==> src/rtl/multicycle_control_unit.sv <==
// Multicycle ARM control unit: main-decoder FSM, ALU decode, NZCV flag register
// and condition gating, with a configurable memory stall count.
module multicycle_control_unit #(
  parameter int MEM_WAIT = 0,
  parameter int ALUCTL_W = 3
) (
  input  logic                clk,
  input  logic                reset,
  input  logic [1:0]          Op,
  input  logic [5:0]          Funct,
  input  logic [3:0]          Rd,
  input  logic [3:0]          Cond,
  input  logic [11:0]         Src2,
  input  logic [3:0]          ALUFlags,
  output logic                PCWrite,
  output logic                IRWrite,
  output logic                RegWrite,
  output logic                MemWrite,
  output logic                AdrSrc,
  output logic                ALUSrcA,
  output logic [1:0]          ALUSrcB,
  output logic [1:0]          ResultSrc,
  output logic [1:0]          ImmSrc,
  output logic [1:0]          RegSrc,
  output logic [ALUCTL_W-1:0] ALUControl,
  output logic                Shift,
  output logic                Illegal
);

  localparam int CW = (MEM_WAIT > 0) ? $clog2(MEM_WAIT + 1) : 1;
  localparam logic [CW-1:0] CNT_LAST = CW'(MEM_WAIT);

  typedef enum logic [3:0] {
    FETCH   = 4'd0,
    DECODE  = 4'd1,
    MEMADR  = 4'd2,
    MEMRD   = 4'd3,
    MEMWB   = 4'd4,
    MEMWR   = 4'd5,
    EXECR   = 4'd6,
    EXECI   = 4'd7,
    ALUWB   = 4'd8,
    BRANCH  = 4'd9,
    ILLEGAL = 4'd10
  } state_t;

  state_t        state_q, state_d;
  logic [CW-1:0] cnt_q, cnt_d;
  logic [3:0]    flags_q, flags_d;

  logic [3:0] cmd;
  logic [2:0] alu_dec;
  logic [2:0] alu_ctl;
  logic       no_write;
  logic       is_cmp;
  logic       s_eff;
  logic [1:0] flag_w;
  logic       mov_shift;
  logic       cond_ex;
  logic       cnt_done;
  logic       unused_src2;

  assign unused_src2 = ^Src2[3:0];
  assign cmd         = Funct[4:1];
  assign is_cmp      = (cmd == 4'b1010);
  assign s_eff       = Funct[0] | is_cmp;
  assign flag_w      = {s_eff, s_eff & ((cmd == 4'b0100) | (cmd == 4'b0010) | is_cmp)};
  assign mov_shift   = (cmd == 4'b1101) && (Src2[11:4] != 8'd0);
  assign cnt_done    = (cnt_q == CNT_LAST);
  assign ImmSrc      = Op;
  assign RegSrc      = {Op == 2'b01, Op == 2'b10};

  always_comb begin
    alu_dec  = 3'b000;
    no_write = 1'b0;
    case (cmd)
      4'b0100: alu_dec = 3'b000;
      4'b0010: alu_dec = 3'b001;
      4'b0000: alu_dec = 3'b010;
      4'b1100: alu_dec = 3'b011;
      4'b0001: alu_dec = 3'b100;
      4'b1010: begin alu_dec = 3'b001; no_write = 1'b1; end
      4'b1101: alu_dec = 3'b000;
      default: no_write = 1'b1;
    endcase
  end

  // flags_q is {N,Z,C,V}
  always_comb begin
    cond_ex = 1'b0;
    case (Cond)
      4'b0000: cond_ex = flags_q[2];
      4'b0001: cond_ex = ~flags_q[2];
      4'b0010: cond_ex = flags_q[1];
      4'b0011: cond_ex = ~flags_q[1];
      4'b0100: cond_ex = flags_q[3];
      4'b0101: cond_ex = ~flags_q[3];
      4'b0110: cond_ex = flags_q[0];
      4'b0111: cond_ex = ~flags_q[0];
      4'b1000: cond_ex = flags_q[1] & ~flags_q[2];
      4'b1001: cond_ex = ~flags_q[1] | flags_q[2];
      4'b1010: cond_ex = (flags_q[3] == flags_q[0]);
      4'b1011: cond_ex = (flags_q[3] != flags_q[0]);
      4'b1100: cond_ex = ~flags_q[2] & (flags_q[3] == flags_q[0]);
      4'b1101: cond_ex = flags_q[2] | (flags_q[3] != flags_q[0]);
      4'b1110: cond_ex = 1'b1;
      default: cond_ex = 1'b0;
    endcase
  end

  always_ff @(posedge clk) begin
    if (reset) begin
      state_q <= FETCH;
      cnt_q   <= '0;
      flags_q <= 4'b0000;
    end else begin
      state_q <= state_d;
      cnt_q   <= cnt_d;
      flags_q <= flags_d;
    end
  end

  always_comb begin
    state_d   = state_q;
    cnt_d     = '0;
    flags_d   = flags_q;
    PCWrite   = 1'b0;
    IRWrite   = 1'b0;
    RegWrite  = 1'b0;
    MemWrite  = 1'b0;
    AdrSrc    = 1'b0;
    ALUSrcA   = 1'b0;
    ALUSrcB   = 2'b00;
    ResultSrc = 2'b00;
    alu_ctl   = 3'b000;
    Shift     = 1'b0;
    Illegal   = 1'b0;
    case (state_q)
      FETCH: begin
        ALUSrcA   = 1'b1;
        ALUSrcB   = 2'b10;
        ResultSrc = 2'b10;
        if (cnt_done) begin
          IRWrite = 1'b1;
          PCWrite = 1'b1;
          state_d = DECODE;
        end else begin
          cnt_d = cnt_q + 1'b1;
        end
      end
      DECODE: begin
        ALUSrcA   = 1'b1;
        ALUSrcB   = 2'b10;
        ResultSrc = 2'b10;
        case (Op)
          2'b00:   state_d = Funct[5] ? EXECI : EXECR;
          2'b01:   state_d = MEMADR;
          2'b10:   state_d = BRANCH;
          default: state_d = ILLEGAL;
        endcase
      end
      MEMADR: begin
        ALUSrcB = 2'b01;
        state_d = Funct[0] ? MEMRD : MEMWR;
      end
      MEMRD: begin
        AdrSrc = 1'b1;
        if (cnt_done) state_d = MEMWB;
        else          cnt_d   = cnt_q + 1'b1;
      end
      MEMWR: begin
        AdrSrc = 1'b1;
        if (cnt_done) begin
          MemWrite = cond_ex;
          state_d  = FETCH;
        end else begin
          cnt_d = cnt_q + 1'b1;
        end
      end
      MEMWB: begin
        ResultSrc = 2'b01;
        RegWrite  = cond_ex;
        state_d   = FETCH;
      end
      EXECR, EXECI: begin
        ALUSrcB = (state_q == EXECI) ? 2'b01 : 2'b00;
        alu_ctl = alu_dec;
        Shift   = mov_shift;
        if (flag_w[1] & cond_ex) flags_d[3:2] = ALUFlags[3:2];
        if (flag_w[0] & cond_ex) flags_d[1:0] = ALUFlags[1:0];
        state_d = ALUWB;
      end
      ALUWB: begin
        RegWrite = cond_ex & ~no_write;
        if (Rd == 4'd15) PCWrite = cond_ex;
        state_d = FETCH;
      end
      BRANCH: begin
        ALUSrcB   = 2'b01;
        ResultSrc = 2'b10;
        PCWrite   = cond_ex;
        state_d   = FETCH;
      end
      ILLEGAL: begin
        Illegal = 1'b1;
        state_d = FETCH;
      end
      default: state_d = FETCH;
    endcase
    // During reset the outputs look like an idle FETCH with every strobe held off
    if (reset) begin
      PCWrite   = 1'b0;
      IRWrite   = 1'b0;
      RegWrite  = 1'b0;
      MemWrite  = 1'b0;
      Illegal   = 1'b0;
      Shift     = 1'b0;
      AdrSrc    = 1'b0;
      ALUSrcA   = 1'b1;
      ALUSrcB   = 2'b10;
      ResultSrc = 2'b10;
      alu_ctl   = 3'b000;
    end
  end

  always_comb begin
    ALUControl      = '0;
    ALUControl[2:0] = alu_ctl;
  end

endmodule

==> config.mk <==
export PLATFORM = asap7
export DESIGN_NAME = multicycle_control_unit
export DESIGN_NICKNAME = d
export VERILOG_FILES = /design/src/rtl/multicycle_control_unit.sv
export SDC_FILE = /design/constraint.sdc
export NUM_CORES = 1
export LEC_CHECK = 0
export BUFFER_PORTS_ARGS = -buffer_cell BUFx3_ASAP7_75t_R
export CAP_MARGIN = 5
export CORE_MARGIN = 1
export CORE_UTILIZATION = 49
export CORNER = BC
export DETAILED_ROUTE_END_ITERATION = 8
export GPL_ROUTABILITY_DRIVEN = 0
export PLACE_DENSITY = 0.8
export RECOVER_POWER = 50
export SLEW_MARGIN = 20
export SYNTH_ARGS = -nofsm -noshare
export SYNTH_HDL_FRONTEND = slang
export SYNTH_SLANG_ARGS = --single-unit
export TNS_END_PERCENT = 10
==> constraint.sdc <==
# times in ps, capacitances in fF
create_clock -name clk -period 320 [get_ports clk]
set_clock_uncertainty 15 [all_clocks]
set_input_delay 64 -clock clk [delete_from_list [all_inputs] [get_ports clk]]
set_output_delay 64 -clock clk [all_outputs]
set_load 0.5 [all_outputs]
==> asap7_excerpts/config.mk <==
# From asap7/config.mk (excerpt)
# A value set with ?= is a default, which the design's own settings replace.
export DONT_USE_CELLS          = *x1p*_ASAP7* *xp*_ASAP7*
export DONT_USE_CELLS          += SDF* ICG*
export IO_PLACER_H             ?= M4
export IO_PLACER_V             ?= M5
export PLACE_DENSITY ?= 0.60
export MIN_ROUTING_LAYER       ?= M2
export MIN_CLK_ROUTING_LAYER   ?= M4
export MAX_ROUTING_LAYER       ?= M7
==> asap7_excerpts/tech.lef <==
# From asap7/lef/asap7_tech_1x_201209.lef (excerpt)
LAYER M1
  TYPE ROUTING ;
  DIRECTION VERTICAL ;
  PITCH 0.036 ;
  WIDTH 0.018 ;
END M1
LAYER M2
  TYPE ROUTING ;
  DIRECTION HORIZONTAL ;
  WIDTH 0.018 ;
  PITCH 0.045 0.036 ;
END M2
LAYER M3
  TYPE ROUTING ;
  DIRECTION VERTICAL ;
  PITCH 0.036 ;
  WIDTH 0.018 ;
END M3
LAYER M4
  TYPE ROUTING ;
  DIRECTION HORIZONTAL ;
  PITCH 0.048 ;
  WIDTH 0.024 ;
END M4
LAYER M5
  TYPE ROUTING ;
  DIRECTION VERTICAL ;
  PITCH 0.048 ;
  WIDTH 0.024 ;
END M5
LAYER M6
  TYPE ROUTING ;
  DIRECTION HORIZONTAL ;
  PITCH 0.064 ;
  WIDTH 0.032 ;
END M6
LAYER M7
  TYPE ROUTING ;
  DIRECTION VERTICAL ;
  PITCH 0.064 ;
  WIDTH 0.032 ;
  TYPE ROUTING ;
  DIRECTION VERTICAL ;
END M7
# From asap7/lef/asap7sc7p5t_28_R_1x_220121a.lef (excerpt)
SITE asap7sc7p5t
  CLASS CORE ;
  SIZE 0.054 BY 0.270 ;
END asap7sc7p5t
==> asap7_excerpts/setRC.tcl <==
# From asap7/setRC.tcl (excerpt)
# kohm/um and fF/um, for estimates until the routed wires are extracted.
set_layer_rc -layer M2 -resistance 4.62311E-02 -capacitance 1.84542E-01
set_layer_rc -layer M3 -resistance 3.63251E-02 -capacitance 1.53955E-01
set_layer_rc -layer M4 -resistance 2.03083E-02 -capacitance 1.89434E-01
set_layer_rc -layer M5 -resistance 1.93005E-02 -capacitance 1.71593E-01
set_layer_rc -layer M6 -resistance 1.18619E-02 -capacitance 1.76146E-01
set_layer_rc -layer M7 -resistance 1.25311E-02 -capacitance 1.47030E-01
set_wire_rc -signal -resistance 3.23151E-02 -capacitance 1.73323E-01
set_wire_rc -clock -resistance 5.13971E-02 -capacitance 1.44549E-01
==> asap7_excerpts/cells.lib <==
/* An excerpt, not the whole library; the values are those that the flow read. Cells: for some kinds
   of gate, the type with the most instances after synthesis of run 1. Some cells of the worst setup
   path after layout of run 1 are included. Some of that path's arcs have their delay table, in
   full. Where several tables fit an arc's edges, the slowest sets its delay; tables that set no
   delay on this path are left out. Units and nominal conditions, the same in each file, are given
   once. Everything else is left out. */
/* asap7/lib/NLDM/asap7sc7p5t_AO_RVT_FF_nldm_211120.lib.gz */
library (asap7sc7p5t_AO_RVT_FF_nldm_211120) {
  delay_model : table_lookup;
  capacitive_load_unit (1,ff);
  leakage_power_unit : "1pW";
  time_unit : "1ps";
  voltage_unit : "1V";
  input_threshold_pct_fall : 50;
  input_threshold_pct_rise : 50;
  nom_temperature : 0;
  nom_voltage : 0.77;
  output_threshold_pct_fall : 50;
  output_threshold_pct_rise : 50;
  slew_lower_threshold_pct_fall : 10;
  slew_lower_threshold_pct_rise : 10;
  slew_upper_threshold_pct_fall : 90;
  slew_upper_threshold_pct_rise : 90;
  operating_conditions (PVT_0P77V_0C) {
    process : 1;
    temperature : 0;
    voltage : 0.77;
  }
  lu_table_template (delay_template_7x7_x1) {
    variable_1 : input_net_transition;
    variable_2 : total_output_net_capacitance;
  }
  cell (AO221x2_ASAP7_75t_R) {
    area : 0.16038;
    pin (Y) {
      direction : output;
      function : "(A1 * A2) + (B1 * B2) + (C)";
      max_capacitance : 92.16;
      timing () {
        related_pin : "C";
        timing_sense : positive_unate;
        timing_type : combinational;
        when : "(A1 * !A2 * !B1 * !B2)";
        cell_rise (delay_template_7x7_x1) {
          index_1 ("5, 10, 20, 40, 80, 160, 320");
          index_2 ("1.44, 2.88, 5.76, 11.52, 23.04, 46.08, 92.16");
          values ( \
            "15.7891, 18.2479, 22.4939, 30.3373, 45.6087, 75.9838, 136.641", \
            "17.3737, 19.8283, 24.1346, 31.9724, 47.2223, 77.6203, 138.269", \
            "20.392, 22.8311, 27.071, 34.926, 50.2042, 80.5945, 141.252", \
            "25.2008, 27.6933, 31.9992, 39.8887, 55.1805, 85.5577, 146.226", \
            "31.5062, 34.182, 38.5503, 46.4678, 61.8516, 92.1894, 152.877", \
            "39.5774, 42.5235, 47.1447, 55.1648, 70.4532, 100.846, 161.828", \
            "49.4332, 52.8151, 57.9137, 66.1946, 81.5256, 111.844, 172.431" \
          );
        }
      }
    }
    pin (A1) {
      direction : input;
      capacitance : 0.523944;
    }
    pin (A2) {
      direction : input;
      capacitance : 0.489429;
    }
    pin (B1) {
      direction : input;
      capacitance : 0.570629;
    }
    pin (B2) {
      direction : input;
      capacitance : 0.537131;
    }
    pin (C) {
      direction : input;
      capacitance : 0.533998;
    }
  }
}
/* asap7/lib/NLDM/asap7sc7p5t_INVBUF_RVT_FF_nldm_220122.lib.gz */
library (asap7sc7p5t_INVBUF_RVT_FF_nldm_211120) {
  cell (INVx1_ASAP7_75t_R) {
    area : 0.04374;
    leakage_power () {
      value : 32.6162;
    }
    pin (Y) {
      direction : output;
      function : "!A";
      max_capacitance : 46.08;
    }
    pin (A) {
      direction : input;
      capacitance : 0.683716;
    }
  }
}
/* asap7/lib/NLDM/asap7sc7p5t_OA_RVT_FF_nldm_211120.lib.gz */
library (asap7sc7p5t_OA_RVT_FF_nldm_211120) {
  lu_table_template (delay_template_7x7_x1) {
    variable_1 : input_net_transition;
    variable_2 : total_output_net_capacitance;
  }
  cell (OA31x2_ASAP7_75t_R) {
    area : 0.2187;
    pin (Y) {
      direction : output;
      function : "(A1 * B1) + (A2 * B1) + (A3 * B1)";
      max_capacitance : 92.16;
      timing () {
        related_pin : "A2";
        timing_sense : positive_unate;
        timing_type : combinational;
        cell_rise (delay_template_7x7_x1) {
          index_1 ("5, 10, 20, 40, 80, 160, 320");
          index_2 ("1.44, 2.88, 5.76, 11.52, 23.04, 46.08, 92.16");
          values ( \
            "19.4808, 22.2113, 26.7857, 34.9397, 50.399, 80.8977, 141.731", \
            "20.7572, 23.5001, 28.0835, 36.2286, 51.6879, 82.193, 143.021", \
            "23.7169, 26.425, 31.002, 39.1537, 54.6175, 85.1224, 145.956", \
            "28.6597, 31.4174, 36.0283, 44.1448, 59.6204, 90.1022, 150.946", \
            "35.4879, 38.3288, 42.979, 51.1985, 66.8201, 97.3709, 158.22", \
            "44.9275, 48.0804, 52.866, 61.1982, 76.7234, 107.439, 168.484", \
            "58.7708, 62.1751, 67.3784, 75.8754, 91.5315, 122.068, 182.979" \
          );
        }
      }
    }
    pin (A1) {
      direction : input;
      capacitance : 0.976859;
    }
    pin (A2) {
      direction : input;
      capacitance : 0.981166;
    }
    pin (A3) {
      direction : input;
      capacitance : 1.15869;
    }
    pin (B1) {
      direction : input;
      capacitance : 0.556164;
    }
  }
}
/* asap7/lib/NLDM/asap7sc7p5t_SIMPLE_RVT_FF_nldm_211120.lib.gz */
library (asap7sc7p5t_SIMPLE_RVT_FF_nldm_250407) {
  lu_table_template (delay_template_7x7) {
    variable_1 : input_net_transition;
    variable_2 : total_output_net_capacitance;
  }
  cell (NOR2x1_ASAP7_75t_R) {
    area : 0.08748;
    cell_leakage_power : 45.8729;
    leakage_power () {
      value : 45.8729;
    }
    pin (Y) {
      direction : output;
      function : "(!A * !B)";
      max_capacitance : 46.08;
    }
    pin (A) {
      direction : input;
      capacitance : 1.08944;
    }
    pin (B) {
      direction : input;
      capacitance : 1.10419;
    }
  }
  cell (NOR2x2_ASAP7_75t_R) {
    area : 0.1458;
    pin (Y) {
      direction : output;
      function : "(!A * !B)";
      max_capacitance : 92.16;
      timing () {
        related_pin : "B";
        timing_sense : negative_unate;
        timing_type : combinational;
        cell_fall (delay_template_7x7) {
          index_1 ("5, 10, 20, 40, 80, 160, 320");
          index_2 ("1.44, 2.88, 5.76, 11.52, 23.04, 46.08, 92.16");
          values ( \
            "5.86813, 7.70801, 11.1926, 17.9782, 31.4243, 58.2218, 111.784", \
            "7.20706, 9.18673, 12.7118, 19.545, 33.0224, 59.8424, 113.377", \
            "8.93499, 11.553, 15.7468, 22.679, 36.2024, 63.0602, 116.682", \
            "11.2469, 14.6501, 20.1329, 28.7236, 42.6161, 69.531, 123.135", \
            "14.3224, 18.793, 26.023, 37.358, 54.6758, 82.4575, 136.105", \
            "18.4472, 24.3319, 33.7411, 48.7668, 71.5415, 106.529, 162.142", \
            "23.7494, 31.6237, 44.0818, 63.6772, 93.9787, 140.067, 210.148" \
          );
        }
      }
    }
    pin (A) {
      direction : input;
      capacitance : 2.10831;
    }
    pin (B) {
      direction : input;
      capacitance : 2.22658;
    }
  }
  cell (OR3x1_ASAP7_75t_R) {
    area : 0.08748;
    cell_leakage_power : 72.8067;
    leakage_power () {
      value : 72.8067;
    }
    pin (Y) {
      direction : output;
      function : "(A) + (B) + (C)";
      max_capacitance : 46.08;
    }
    pin (A) {
      direction : input;
      capacitance : 0.653695;
    }
    pin (B) {
      direction : input;
      capacitance : 0.613187;
    }
    pin (C) {
      direction : input;
      capacitance : 0.646268;
    }
  }
}
Yosys cells after proc, flatten, opt, wreduce, memory -nomap -nowiden
Index checks and enable logic that the tools add are counted.
Widths: inputs -> output; s select.
{"block": "totals", "ram_bits": 0, "out_inout_bits": 19, "romBits": 0, "n_memories": 0, "latchBits": 0, "word_cells": 113, "register_bits": 9}
{"block": "op_classes", "div_mod_pow": 0, "n_shift": 0, "eq_ne": 38, "muxes": 35, "order_cmp": 0, "n_reduce_logical": 18, "add_sub_neg": 1, "bitwise_logic": 17, "multipliers": 0}
{"cell": "$eq 4x4->1 const B", "count": 14}
{"cell": "$eq 4x3->1 const B", "count": 9}
{"cell": "$pmux 4 s6", "count": 1}
{"cell": "$eq 4x2->1 const B", "count": 5}
{"cell": "$mux 1", "count": 19}
{"cell": "$pmux 1 s15", "count": 1}
{"cell": "$eq 4x1->1 const B", "count": 3}
{"cell": "$logic_not 4->1", "count": 3}
{"cell": "$mux 4", "count": 3}
{"cell": "$pmux 3 s4", "count": 1}
{"cell": "$pmux 4 s3", "count": 1}
{"cell": "$reduce_or 2->1", "count": 5}
{"cell": "$mux 3", "count": 3}
{"cell": "$reduce_or 3->1", "count": 3}
{"cell": "$reduce_bool 8->1", "count": 1}
{"cell": "$and 1x1->1", "count": 6}
{"cell": "$ne 2x2->1 const B", "count": 3}
{"cell": "$not 1->1", "count": 6}
{"cell": "$pmux 2 s3", "count": 1}
{"cell": "$reduce_or 6->1", "count": 1}
{"cell": "$or 1x1->1", "count": 5}
{"cell": "$mux 2", "count": 2}
{"cell": "$pmux 2 s2", "count": 1}
{"cell": "$reduce_and 2->1", "count": 2}
{"cell": "10 further kinds", "count": 10}

Longest topological paths before layout
Gate-level depths: netlist of run 1.
{"block": "depth", "depth_word": 6, "mapped_depth": 7, "ltp_nobuf": 6}

Least setup slack after synthesis of run 1
Ideal clock, no wire load.
{"block": "synth_path", "path_kind": "in2out", "start": "in Cond[1]", "end": "out RegWrite", "t_arrival_ps": 195.3, "setup_slack_ps": 45.7, "path_stages": 7, "cell_sequence": "BUFx6f -> AND2x2 -> AO21x1 -> XNOR2x2 -> AO221x2 -> NOR2x2 -> OA211x2"}
{"block": "synth_between", "elab_chain_cells": 5}
{"item": "start: declaration", "line_no": "12", "text": "input logic [3:0] Cond,"}
{"item": "$eq 4x4->1 (tied with other cells)", "line_no": "91", "text": "case (Cond)"}
{"item": "$pmux 1 s15 *", "line_no": "91"}
{"item": "$and 1x1->1", "line_no": "194", "text": "RegWrite = cond_ex & ~no_write;"}
{"item": "$pmux 1 s2 *", "line_no": "138", "text": "case (state_q)"}
{"item": "$mux 1 *", "line_no": "211", "text": "if (reset) begin"}
{"item": "end: declaration", "line_no": "17", "text": "output logic RegWrite,"}
Every way passes the cells marked *; elsewhere a longest branch is shown, timed or not.

Final worst setup path of run 1
{"block": "layout_path", "start": "reg flags_q[3]", "end": "out RegWrite"}
{"block": "layout_between", "elab_chain_cells": 6}
{"item": "start: declaration", "line_no": "49", "text": "logic [3:0] flags_q, flags_d;"}
{"item": "start signal: assignment", "line_no": "119", "text": "flags_q <= flags_d;"}
{"item": "$ne 1x1->1 or $eq 1x1->1 (tied branches)"}
{"item": "$or 1x1->1 or $and 1x1->1 (tied branches)", "line_no": "105, 104"}
{"item": "$pmux 1 s15 *", "line_no": "91"}
{"item": "$and 1x1->1", "line_no": "194"}
{"item": "$pmux 1 s2 *", "line_no": "138"}
{"item": "$mux 1 *", "line_no": "211"}
Marks and branches as above.

The excerpt's cells in the synthesized netlist of run 1
{"lib_cell": "INVx1", "count": 26, "total_area_um2": 1.137}
{"lib_cell": "OR3x1", "count": 11, "total_area_um2": 0.962}
{"lib_cell": "NOR2x1", "count": 10, "total_area_um2": 0.875}
{"lib_cell": "OA31x2", "count": 2, "total_area_um2": 0.437}
{"lib_cell": "AO221x2", "count": 2, "total_area_um2": 0.321}
{"lib_cell": "NOR2x2", "count": 1, "total_area_um2": 0.146}
{"lib_cell": "other types (25)", "count": 92, "total_area_um2": 11.416}
{"lib_cell": "total", "count": 144, "total_area_um2": 15.294}

Worst setup path after layout of run 1, arc by arc
Extracted parasitics: loads include the wires, and delays are computed at the effective capacitance, not at the whole load.
{"block": "layout_launch", "path_kind": "reg2out", "launch_clock_arrival_ps": 28.3}
{"lib_cell": "DFFHQNx1", "pins": "CLK -> QN", "edge_in_out": "rise -> rise", "wire_delay_in_ps": 0.0, "input_slew_ps": 13.0, "load_fF": 5.28, "arc_delay_ps": 52.1, "out_arrival_ps": 80.4}
{"lib_cell": "XNOR2x1", "pins": "B -> Y", "edge_in_out": "rise -> rise", "wire_delay_in_ps": 0.9, "input_slew_ps": 40.7, "load_fF": 2.10, "arc_delay_ps": 22.1, "out_arrival_ps": 103.4}
{"lib_cell": "AND4x2", "pins": "D -> Y", "edge_in_out": "rise -> rise", "wire_delay_in_ps": 0.3, "input_slew_ps": 22.9, "load_fF": 2.53, "arc_delay_ps": 30.6, "out_arrival_ps": 134.3}
{"lib_cell": "OA31x2", "pins": "A2 -> Y", "edge_in_out": "rise -> rise", "wire_delay_in_ps": 0.2, "input_slew_ps": 15.6, "load_fF": 0.65, "arc_delay_ps": 20.9, "out_arrival_ps": 155.4}
{"lib_cell": "AO221x2", "pins": "C -> Y", "edge_in_out": "rise -> rise", "wire_delay_in_ps": 0.1, "input_slew_ps": 7.3, "load_fF": 3.74, "arc_delay_ps": 20.1, "out_arrival_ps": 175.5}
{"lib_cell": "NOR2x2", "pins": "B -> Y", "edge_in_out": "rise -> fall", "wire_delay_in_ps": 0.5, "input_slew_ps": 18.2, "load_fF": 6.56, "arc_delay_ps": 15.9, "out_arrival_ps": 191.9}
{"lib_cell": "OA211x2", "pins": "B -> Y", "edge_in_out": "fall -> fall", "wire_delay_in_ps": 0.4, "input_slew_ps": 22.7, "load_fF": 0.79, "arc_delay_ps": 29.9, "out_arrival_ps": 222.1}
{"lib_cell": "BUFx3", "pins": "A -> Y", "edge_in_out": "fall -> fall", "wire_delay_in_ps": 0.1, "input_slew_ps": 9.5, "load_fF": 0.71, "arc_delay_ps": 12.8, "out_arrival_ps": 235.0}
{"block": "layout_capture", "t_arrival_ps": 235.0, "required_time_ps": 241.0, "setup_slack_ps": 6.0}

==> metrics.md, run 1 <==
| Metric | Value |
|---|---|
| Status | `complete, no violations` |
| Max VDD drop | `9040 µV` |
| FF+latch count, synth | `9` |
| M3 Use GR | `14.3%` |
| Cell row count | `20` |
| Power density over cell area | `12,200 nW/µm²` |
| CTS Buffer Depth | `2` |
| # Max-Cap Violations | `0` |
| M2 WL | `127 µm` |
| GR Overflow Total | `0` |
| Hold WC Path Type | `flip-flop to flip-flop` |
| M4 Use GR | `3.71%` |
| Required time worst endpoint | `241 ps` |
| Area growth, synth to finish | `33.4%` |
| Clk Latency, worst-skew pair | `29 ps` |
| Clock slew at reported path FFs | `14 ps` |
| Commonest non-fill, non-tap cell in the layout | `BUFx3` |
| Post-Route WL | `352 µm` |
| Crit end category | `output port` |
| DIE AREA | `57.5 µm²` |
| Initial core utilization | `51.4%` |
| Critical Path AT | `235 ps` |
| HPWL after detailed placement | `299 µm` |
| Crit path cell chain | `XNOR2x1 -> AND4x2 -> OA31x2 -> AO221x2 -> NOR2x2 -> OA211x2 -> BUFx3` |
| Crit Path Category | `flip-flop to output port` |
| Share of layout cells above drive strength 1 | `48.4%` |
| Die Wd | `7.59 µm` |
| DRT Pass-1 Iters | `2` |
| Fin crit period | `314 ps` |
| Cells after synthesis | `144` |
| H-Tree Depth | `1` |
| Core Box Area | `29.7 µm²` |
| Total Power | `0.250 mW` |
| Die Y | `7.59 µm` |
| Max incr delay on CP | `52 ps` |
| Critical path peak fanout | `7` |
| RSZ-0062 raised after global routing | `no` |
| Warnings, synthesis | `1` |
| Antenna-violating nets left | `0` |
| Share of synthesized registers carrying an async set or reset | `0%` |
| CTS tree | `done` |
| Largest cells by area after synthesis | `DFFHQNx1, INVx1, OR3x1` |
| Most frequent cells in the layout | `BUFx3, INVx1, OR3x1` |
| Max Fclk | `3180 MHz` |
| I/O Buffers | `48` |
| Placement Cell Area | `20.0 µm²` |
| Num ports | `53` |
| Unique cell type count in the Yosys netlist | `31` |
| Crit path max-delay family | `compound AO/OA/AOI/OAI gates` |
| First-pass GRT wire length | `595 µm` |
| Leak | `13.3 nW` |
| Routing usage on M2 | `16.5%` |
| Yosys top cell by area | `DFFHQNx1` |
| Post-Syn Nets | `178` |
| Syn_area_per_cell | `0.106 µm²` |
| Finish-stage setup viols | `0` |
| Nets | `225` |
| DRC viols | `0` |
| Via count of the routed design | `1,418` |
| Fin Hold WS | `31.0 ps` |
| TritonCTS buffer count | `3` |
| WL/cell | `1.53 µm` |
| GRT Total Usage | `7.60%` |
| Largest net degree at the start of global routing | `16` |
| Crit path launch type | `flip-flop` |
| Synth top area share | `17.2%` |
| Grt peak-use layer | `M2` |
| Final slew viol count | `0` |
| Post-Syn Area | `15.3 µm²` |
| Period utilization | `98.1%` |
| Post-Route Utilization | `68.6%` |
| ANT cells | `0` |
| Clock Tree Root | `BUFx2` |
| Clock Sinks | `9` |
| TNS Setup | `0 ps` |
| Routed vias/inst | `6.17` |
| Worst Tran Pin Value | `53.0 ps` |
| Finished Cell Area | `20.4 µm²` |
| Final hold vios | `0` |
| CP bufs+invs | `1` |
| M4 WL | `42 µm` |
| M3 Wirelength | `159 µm` |
| Number of DRC markers in iteration 0 | `52` |
| Seq/Total Area, Yosys | `17.2%` |
| Vias in the first global route | `1,441` |
| Synth Flop Type | `DFFHQNx1` |
| Max stage delay cell, worst path | `DFFHQNx1` |
| Max_slew headroom | `83.4%` |
power by group:
group          leakage [nW]  switching (mW)  internal, mW
Sequential             1.51          0.0115        0.0549
Combinational          11.6          0.0679        0.0837
Clock                 0.174          0.0153        0.0165
Total                  13.3          0.0947         0.155
flip-flops by register name, indices dropped and copies added, names as in the netlist:
name     flops
flags_q      4
cnt_q        1
state_q      4
timing repair:
action                                  4_1_cts  5_1_grt
setup buffers                                 0        2
resized for setup                             1        0
endpoints found under the setup margin        1        1
hold buffers                                  0        0
pin swaps                                     0        0
synthesized netlist by cell type (2+ instances only):
cell type	count
AND4x1	9
AND2x2	9
AND3x1	6
BUFx2	6
XNOR2x2	2
OR3x1	11
AOI221x1	4
INVx1	26
AO221x2	2
OA211x2	8
OA21x2	7
NAND2x1	5
AND4x2	2
OA31x2	2
OR4x1	3
DFFHQNx1	9
AOI21x1	2
NOR2x1	10
AO21x1	9
metrics by stage:
| step | setup slack (ps) | instances |
|---|---|---|
| 3_5_place_dp | 19.5 | 224 |
| 3_3_place_gp | 22.9 | 224 |
| 4_1_cts | 5.51 | 228 |
| 5_1_grt | 0.617 | 230 |
| 2_1_floorplan | 45.7 | 144 |
| 6_report | 5.96 | 230 |
metal layers:
| metal | part of all wire, % | vias up |
|---|---|---|
| M4 | 12 | 22 |
| M3 | 45 | 88 |
| M2 | 36 | 715 |
| M1 | - | 593 |
| M7 | 0 | - |
| M6 | 0 | 0 |
| M5 | 6.3 | 0 |
layout make-up:
class                   instances  area, µm²
well taps                      40       1.17
clock buffers                   4      0.292
fillers                       171       9.35
multi-input cells              99       10.7
tie cells                       1     0.0437
repair buffers                 51       4.40
inverters                      26       1.14
flip-flops and latches          9       2.64
final timing paths:
check             startpoint          to  slack [ps]  cells after the start
setup / recovery  flags_q[3]    RegWrite           6                      7
hold reg to reg   flags_q[1]  flags_q[1]          31                      1
hold / removal    flags_q[1]  flags_q[1]          31                      1
setup reg to reg  state_q[3]  flags_q[0]         101                      6
cells by family (layout without fill, tap and decap cells):
family / after synthesis / count (layout) / synth area share (%)
AOI/OAI and AO/OA: 36 / 36 / 29.5
xor gates and xnor gates: 4 / 4 / 4.29
buffers and inverters: 35 / 81 / 12.5
DFF: 9 / 9 / 17.2
other: 1 / 1 / 0.286
and+or+nand+nor: 59 / 59 / 36.3
Power figures use the tool's default switching activity.
==> run 2, diff against run 1 <==
--- a/config.mk
+++ b/config.mk
@@ -13,7 +13,6 @@
 export DETAILED_ROUTE_END_ITERATION = 8
 export GPL_ROUTABILITY_DRIVEN = 0
 export PLACE_DENSITY = 0.8
-export RECOVER_POWER = 50
 export SLEW_MARGIN = 20
 export SYNTH_ARGS = -nofsm -noshare
 export SYNTH_HDL_FRONTEND = slang
==> metrics.md, run 2 (same netlist as run 1, synthesis figures left out) <==
| Metric | Value |
|---|---|
| Power density over cell area | `12,300 nW/µm²` |
| GRT Total Usage | `7.60%` |
| Via count of the routed design | `1,445` |
| DIE AREA | `57.5 µm²` |
| Clk Latency, worst-skew pair | `29 ps` |
| Worst Hold End | `flags_q[1]` |
| TritonCTS buffer count | `3` |
| First-pass GRT wire length | `595 µm` |
| Required time worst endpoint | `241 ps` |
| Period utilization | `98.2%` |
| Crit end category | `output port` |
| Vias in the first global route | `1,441` |
| Leak | `13.4 nW` |
| Worst R2R Start | `state_q[3]` |
| Hold path cells | `1` |
| DRT Pass-1 Iters | `3` |
| Cells on worst reg2reg path | `6` |
| Largest net degree at the start of global routing | `16` |
| DRC viols | `0` |
| H-Tree Depth | `1` |
| M3 Wirelength | `158 µm` |
| ANT cells | `0` |
| Worst Tran Pin Value | `53.4 ps` |
| Placed cell count | `224` |
| WL/cell | `1.54 µm` |
| TNS Setup | `0 ps` |
| Top Registers | `flags_q (4), state_q (4), cnt_q (1)` |
| Clock slew at reported path FFs | `14 ps` |
| RSZ-0062 raised after global routing | `no` |
| I/O Buffers | `48` |
| Dpl ws | `19.5 ps` |
| Max VDD drop | `9080 µV` |
| Highest Signal Layer | `M5` |
| Clock Sinks | `9` |
| Cell row count | `20` |
| Commonest non-fill, non-tap cell in the layout | `BUFx3` |
| Hold buffers post-CTS | `0` |
| Finish-stage setup viols | `0` |
| Crit path launch type | `flip-flop` |
| Hold Crit Start | `flags_q[1]` |
| Layout fillers | `167` |
| Most frequent cells in the layout | `BUFx3, INVx1, OR3x1` |
| Routed vias/inst | `6.28` |
| Max Fclk | `3180 MHz` |
| Die Wd | `7.59 µm` |
| Total Power | `0.251 mW` |
| Die Y | `7.59 µm` |
| # Max-Cap Violations | `0` |
| Final hold vios | `0` |
| Post-Route WL | `354 µm` |
| FF-to-FF setup slack | `101 ps` |
| Hold WC Path Type | `flip-flop to flip-flop` |
| Final non-filler cell total | `230` |
| Crit Path Category | `flip-flop to output port` |
| Critical Path AT | `235 ps` |
| CTS tree | `done` |
| Fin crit period | `314 ps` |
| CTS Buffer Depth | `2` |
| Critical path peak fanout | `7` |
| HPWL after detailed placement | `299 µm` |
| Clock Tree Root | `BUFx2` |
| Area growth, synth to finish | `33.7%` |
| Core Box Area | `29.7 µm²` |
| Antenna-violating nets left | `0` |
| M4 WL | `40 µm` |
| Initial core utilization | `51.4%` |
| Number of DRC markers in iteration 0 | `51` |
| Worst R2R End | `flags_q[0]` |
| Setup ws final | `5.82 ps` |
| M2 WL | `131 µm` |
| Num ports | `53` |
| GR Overflow Total | `0` |
| Share of layout cells above drive strength 1 | `48.4%` |
| Status | `complete, no violations` |
| Final slew viol count | `0` |
| Nets | `225` |
| Max_slew headroom | `83.3%` |
==> run 2: changes by cell type in the layout (fill, tap and decap cells not counted) <==
| cell | change |
|---|---|
| BUFx2 | -4 |
| BUFx3 | +4 |
==> run 2: area by class of cell <==
type	count	area, µm²	share of cell area (%)
Multi-Input combinational cell	99	10.7	52.4
Timing Repair Buffer	51	4.46	21.8
Sequential cell	9	2.64	12.9
Tap cell	40	1.17	5.70
Inverter	26	1.14	5.56
Clock buffer	4	0.292	1.43
Tie cell	1	0.0437	0.214
==> run 2: worst max path at each step <==
stage,to,startpoint,depth (start not counted)
2_1_floorplan,RegWrite,Cond[1],7
3_3_place_gp,MemWrite,Cond[3],8
3_5_place_dp,MemWrite,Cond[3],8
4_1_cts,RegWrite,flags_q[0],7
5_1_grt,RegWrite,flags_q[3],7
6_report,RegWrite,flags_q[3],7
==> run 2: repair_timing <==
action                                  CTS  global route
endpoints found under the setup margin    1             1
resized for setup                         1             0
setup buffers                             0             2
==> run 2: stage by stage <==
stage / util (%) / hold slack (ps) / area (µm²)
2_1_floorplan: - / 28.1 / 15.3
3_3_place_gp: 67.2 / 30.8 / 20.0
3_5_place_dp: 67.2 / 30.1 / 20.0
4_1_cts: 68.2 / 31.1 / 20.3
5_1_grt: 68.8 / 33.2 / 20.5
6_report: 68.8 / 31.0 / 20.5
==> run 2: routing by layer <==
layer,GRT usage (%),up-vias
M5,2.84,0
M6,0,0
M7,0,-
M4,3.71,24
M3,14.3,97
M1,-,593
M2,16.5,731
==> run 2: where the power goes <==
group	internal (mW)	switching, mW
registers	0.0549	0.0115
logic	0.0840	0.0681
clock network	0.0165	0.0155
total	0.155	0.0951
==> run 2: worst max-delay path: stages (launching register included) <==
cell	delay [ps]
DFFHQNx1	52
XNOR2x1	22
AND4x2	31
OA31x2	21
AO221x2	20
NOR2x2	16
OA211x2	30
BUFx3	13
==> run 3, diff against run 2 <==
--- a/config.mk
+++ b/config.mk
@@ -8,11 +8,11 @@
 export BUFFER_PORTS_ARGS = -buffer_cell BUFx3_ASAP7_75t_R
 export CAP_MARGIN = 5
 export CORE_MARGIN = 1
-export CORE_UTILIZATION = 49
+export CORE_UTILIZATION = 44
 export CORNER = BC
 export DETAILED_ROUTE_END_ITERATION = 8
 export GPL_ROUTABILITY_DRIVEN = 0
-export PLACE_DENSITY = 0.8
+export PLACE_DENSITY = 0.76
 export SLEW_MARGIN = 20
 export SYNTH_ARGS = -nofsm -noshare
 export SYNTH_HDL_FRONTEND = slang
==> constraint.sdc (replaced) <==
# times in ps, capacitances in fF
create_clock -name clk -period 250 [get_ports clk]
set_clock_uncertainty 15 [all_clocks]
set_input_delay 50 -clock clk [delete_from_list [all_inputs] [get_ports clk]]
set_output_delay 50 -clock clk [all_outputs]
set_load 0.5 [all_outputs]
==> metrics.md, run 3 (same netlist as run 1, synthesis figures left out) <==
| Metric | Value |
|---|---|
| Status | `complete, but fails checks` |
| Failing checks | `setup timing` |
| Fin crit period | `280 ps` |
| TritonCTS buffer count | `3` |
| Clk Latency, worst-skew pair | `29 ps` |
| Hold WC Path Type | `input pin to flip-flop` |
| Hold buffers post-CTS | `0` |
| CTS Buffer Depth | `2` |
| Area growth, synth to finish | `39.0%` |
| Clock Sinks | `9` |
| Clock slew at reported path FFs | `13 ps` |
| Combinational Power Share | `63.4%` |
| Number of DRC markers in iteration 0 | `45` |
| Finished Cell Area | `21.3 µm²` |
| Antenna-violating nets left | `0` |
| Final non-filler cell total | `240` |
| Critical Path AT | `215 ps` |
| Finish-stage setup viols | `3` |
| Final hold vios | `0` |
| Core Box Area | `33.1 µm²` |
| Critical path peak fanout | `4` |
| TNS Setup | `-76.5 ps` |
| Die Y | `7.90 µm` |
| RSZ-0062 raised after global routing | `yes` |
| # Max-Cap Violations | `0` |
| Routed vias/inst | `6.13` |
| Max VDD drop | `12,100 µV` |
| WL/cell | `1.53 µm` |
| Die Wd | `7.90 µm` |
| Crit path launch type | `flip-flop` |
| CTS tree | `done` |
| Cell row count | `21` |
| Via count of the routed design | `1,471` |
| Placed cell count | `235` |
| Required time worst endpoint | `185 ps` |
| ANT cells | `0` |
| Layout fillers | `198` |
| M2 WL | `123 µm` |
| Internal | `0.207 mW` |
| Register share of total power | `24.3%` |
| I/O Buffers | `48` |
| Nets | `233` |
| Post-Route WL | `366 µm` |
| HPWL after detailed placement | `318 µm` |
| Post-Route Utilization | `64.3%` |
| Vias in the first global route | `1,519` |
| M4 WL | `45 µm` |
| Power density over cell area | `15,600 nW/µm²` |
| Sequential cell area | `2.65 µm²` |
| Total Power | `0.331 mW` |
| Crit Path Category | `flip-flop to output port` |
| Largest net degree at the start of global routing | `15` |
| Area of the multi-input gates | `10.7 µm²` |
| DIE AREA | `62.3 µm²` |
| Clk network pwr share | `12.3%` |
| Initial core utilization | `46.3%` |
| GR Overflow Total | `0` |
| Crit end category | `output port` |
| DRT Pass-1 Iters | `2` |
| Period utilization | `112%` |
| Leak | `14.3 nW` |
| NetSw | `0.124 mW` |
| H-Tree Depth | `1` |
| Setup ws final | `-30.2 ps` |
| Placement Cell Area | `20.8 µm²` |
| Most frequent cells in the layout | `BUFx3, INVx1, OR3x1` |
| Max Fclk | `3570 MHz` |
| M3 Wirelength | `174 µm` |
| GRT Total Usage | `7.52%` |
| Max_slew headroom | `85.9%` |
| Clock Tree Root | `BUFx2` |
| Num ports | `53` |
| Top Registers | `flags_q (4), state_q (4), cnt_q (1)` |
| First-pass GRT wire length | `598 µm` |
| DRC viols | `0` |
| Final slew viol count | `0` |
| Sw Ratio | `37.4%` |
| Commonest non-fill, non-tap cell in the layout | `BUFx3` |
| Worst Tran Pin Value | `45.0 ps` |
| Share of layout cells above drive strength 1 | `51.0%` |
run 3: cell types whose count changed in the layout (fill, tap and decap cells not counted), sizes merged:
| cell | previous run | this run |
|---|---|---|
| BUF | 55 | 63 |
run 3: cell type report:
| class | count | share of cell area [%] |
|---|---|---|
| repair buffers | 59 | 24.4 |
| multi-input cells | 99 | 50.4 |
| flip-flops and latches | 9 | 12.5 |
| well taps | 42 | 5.76 |
| clock buffers | 4 | 1.37 |
| tie cells | 1 | 0.206 |
| inverters | 26 | 5.35 |
run 3: power groups by stage:
| stage | sequential, mW | combinational [mW] | clock [mW] |
|---|---|---|---|
| finish | 0.0805 | 0.210 | 0.0409 |
| global route | 0.0809 | 0.218 | 0.0424 |
| CTS | 0.0806 | 0.210 | 0.0409 |
| detailed placement | 0.0819 | 0.210 | 0 |
| global placement | 0.0817 | 0.206 | 0 |
| floorplan | 0.0816 | 0.154 | 0 |
run 3: worst paths after layout:
kind	from	to	slack, ps	depth (start not counted)
max	flags_q[0]	RegWrite	-30	7
min	reset	state_q[3]	20	2
max reg2reg	state_q[2]	flags_q[0]	33	6
min reg2reg	flags_q[1]	flags_q[1]	32	1
run 3: through the flow:
| stage | hold WS [ps] | setup WS (ps) |
|---|---|---|
| 3_3_place_gp | 30.8 | -10.6 |
| 5_1_grt | 20.3 | -35.5 |
| 2_1_floorplan | 28.1 | 2.68 |
| 3_5_place_dp | 30.6 | -13.3 |
| 4_1_cts | 19.6 | -30.3 |
| 6_report | 20.4 | -30.2 |
run 3: repair_timing:
action,CTS,global route
pin swaps,2,3
resized for setup,2,0
hold endpoints to repair,0,0
setup buffers,1,0
endpoints found under the setup margin,4,5
run 3: metal layers:
layer / global-route usage, % / part of all wire [%]
M7: 0 / 0
M6: 0 / 0
M5: 2.59 / 6.3
M4: 3.47 / 12
M3: 15.7 / 48
M2: 14.9 / 34
run 3: critical path: stages, from the launching register on:
cell and delay (ps):
DFFHQNx2 45, XNOR2x1 20, AND4x2 31, OA31x2 21
AO221x2 19, NOR2x2 10, OA211x2 27, BUFx3 13
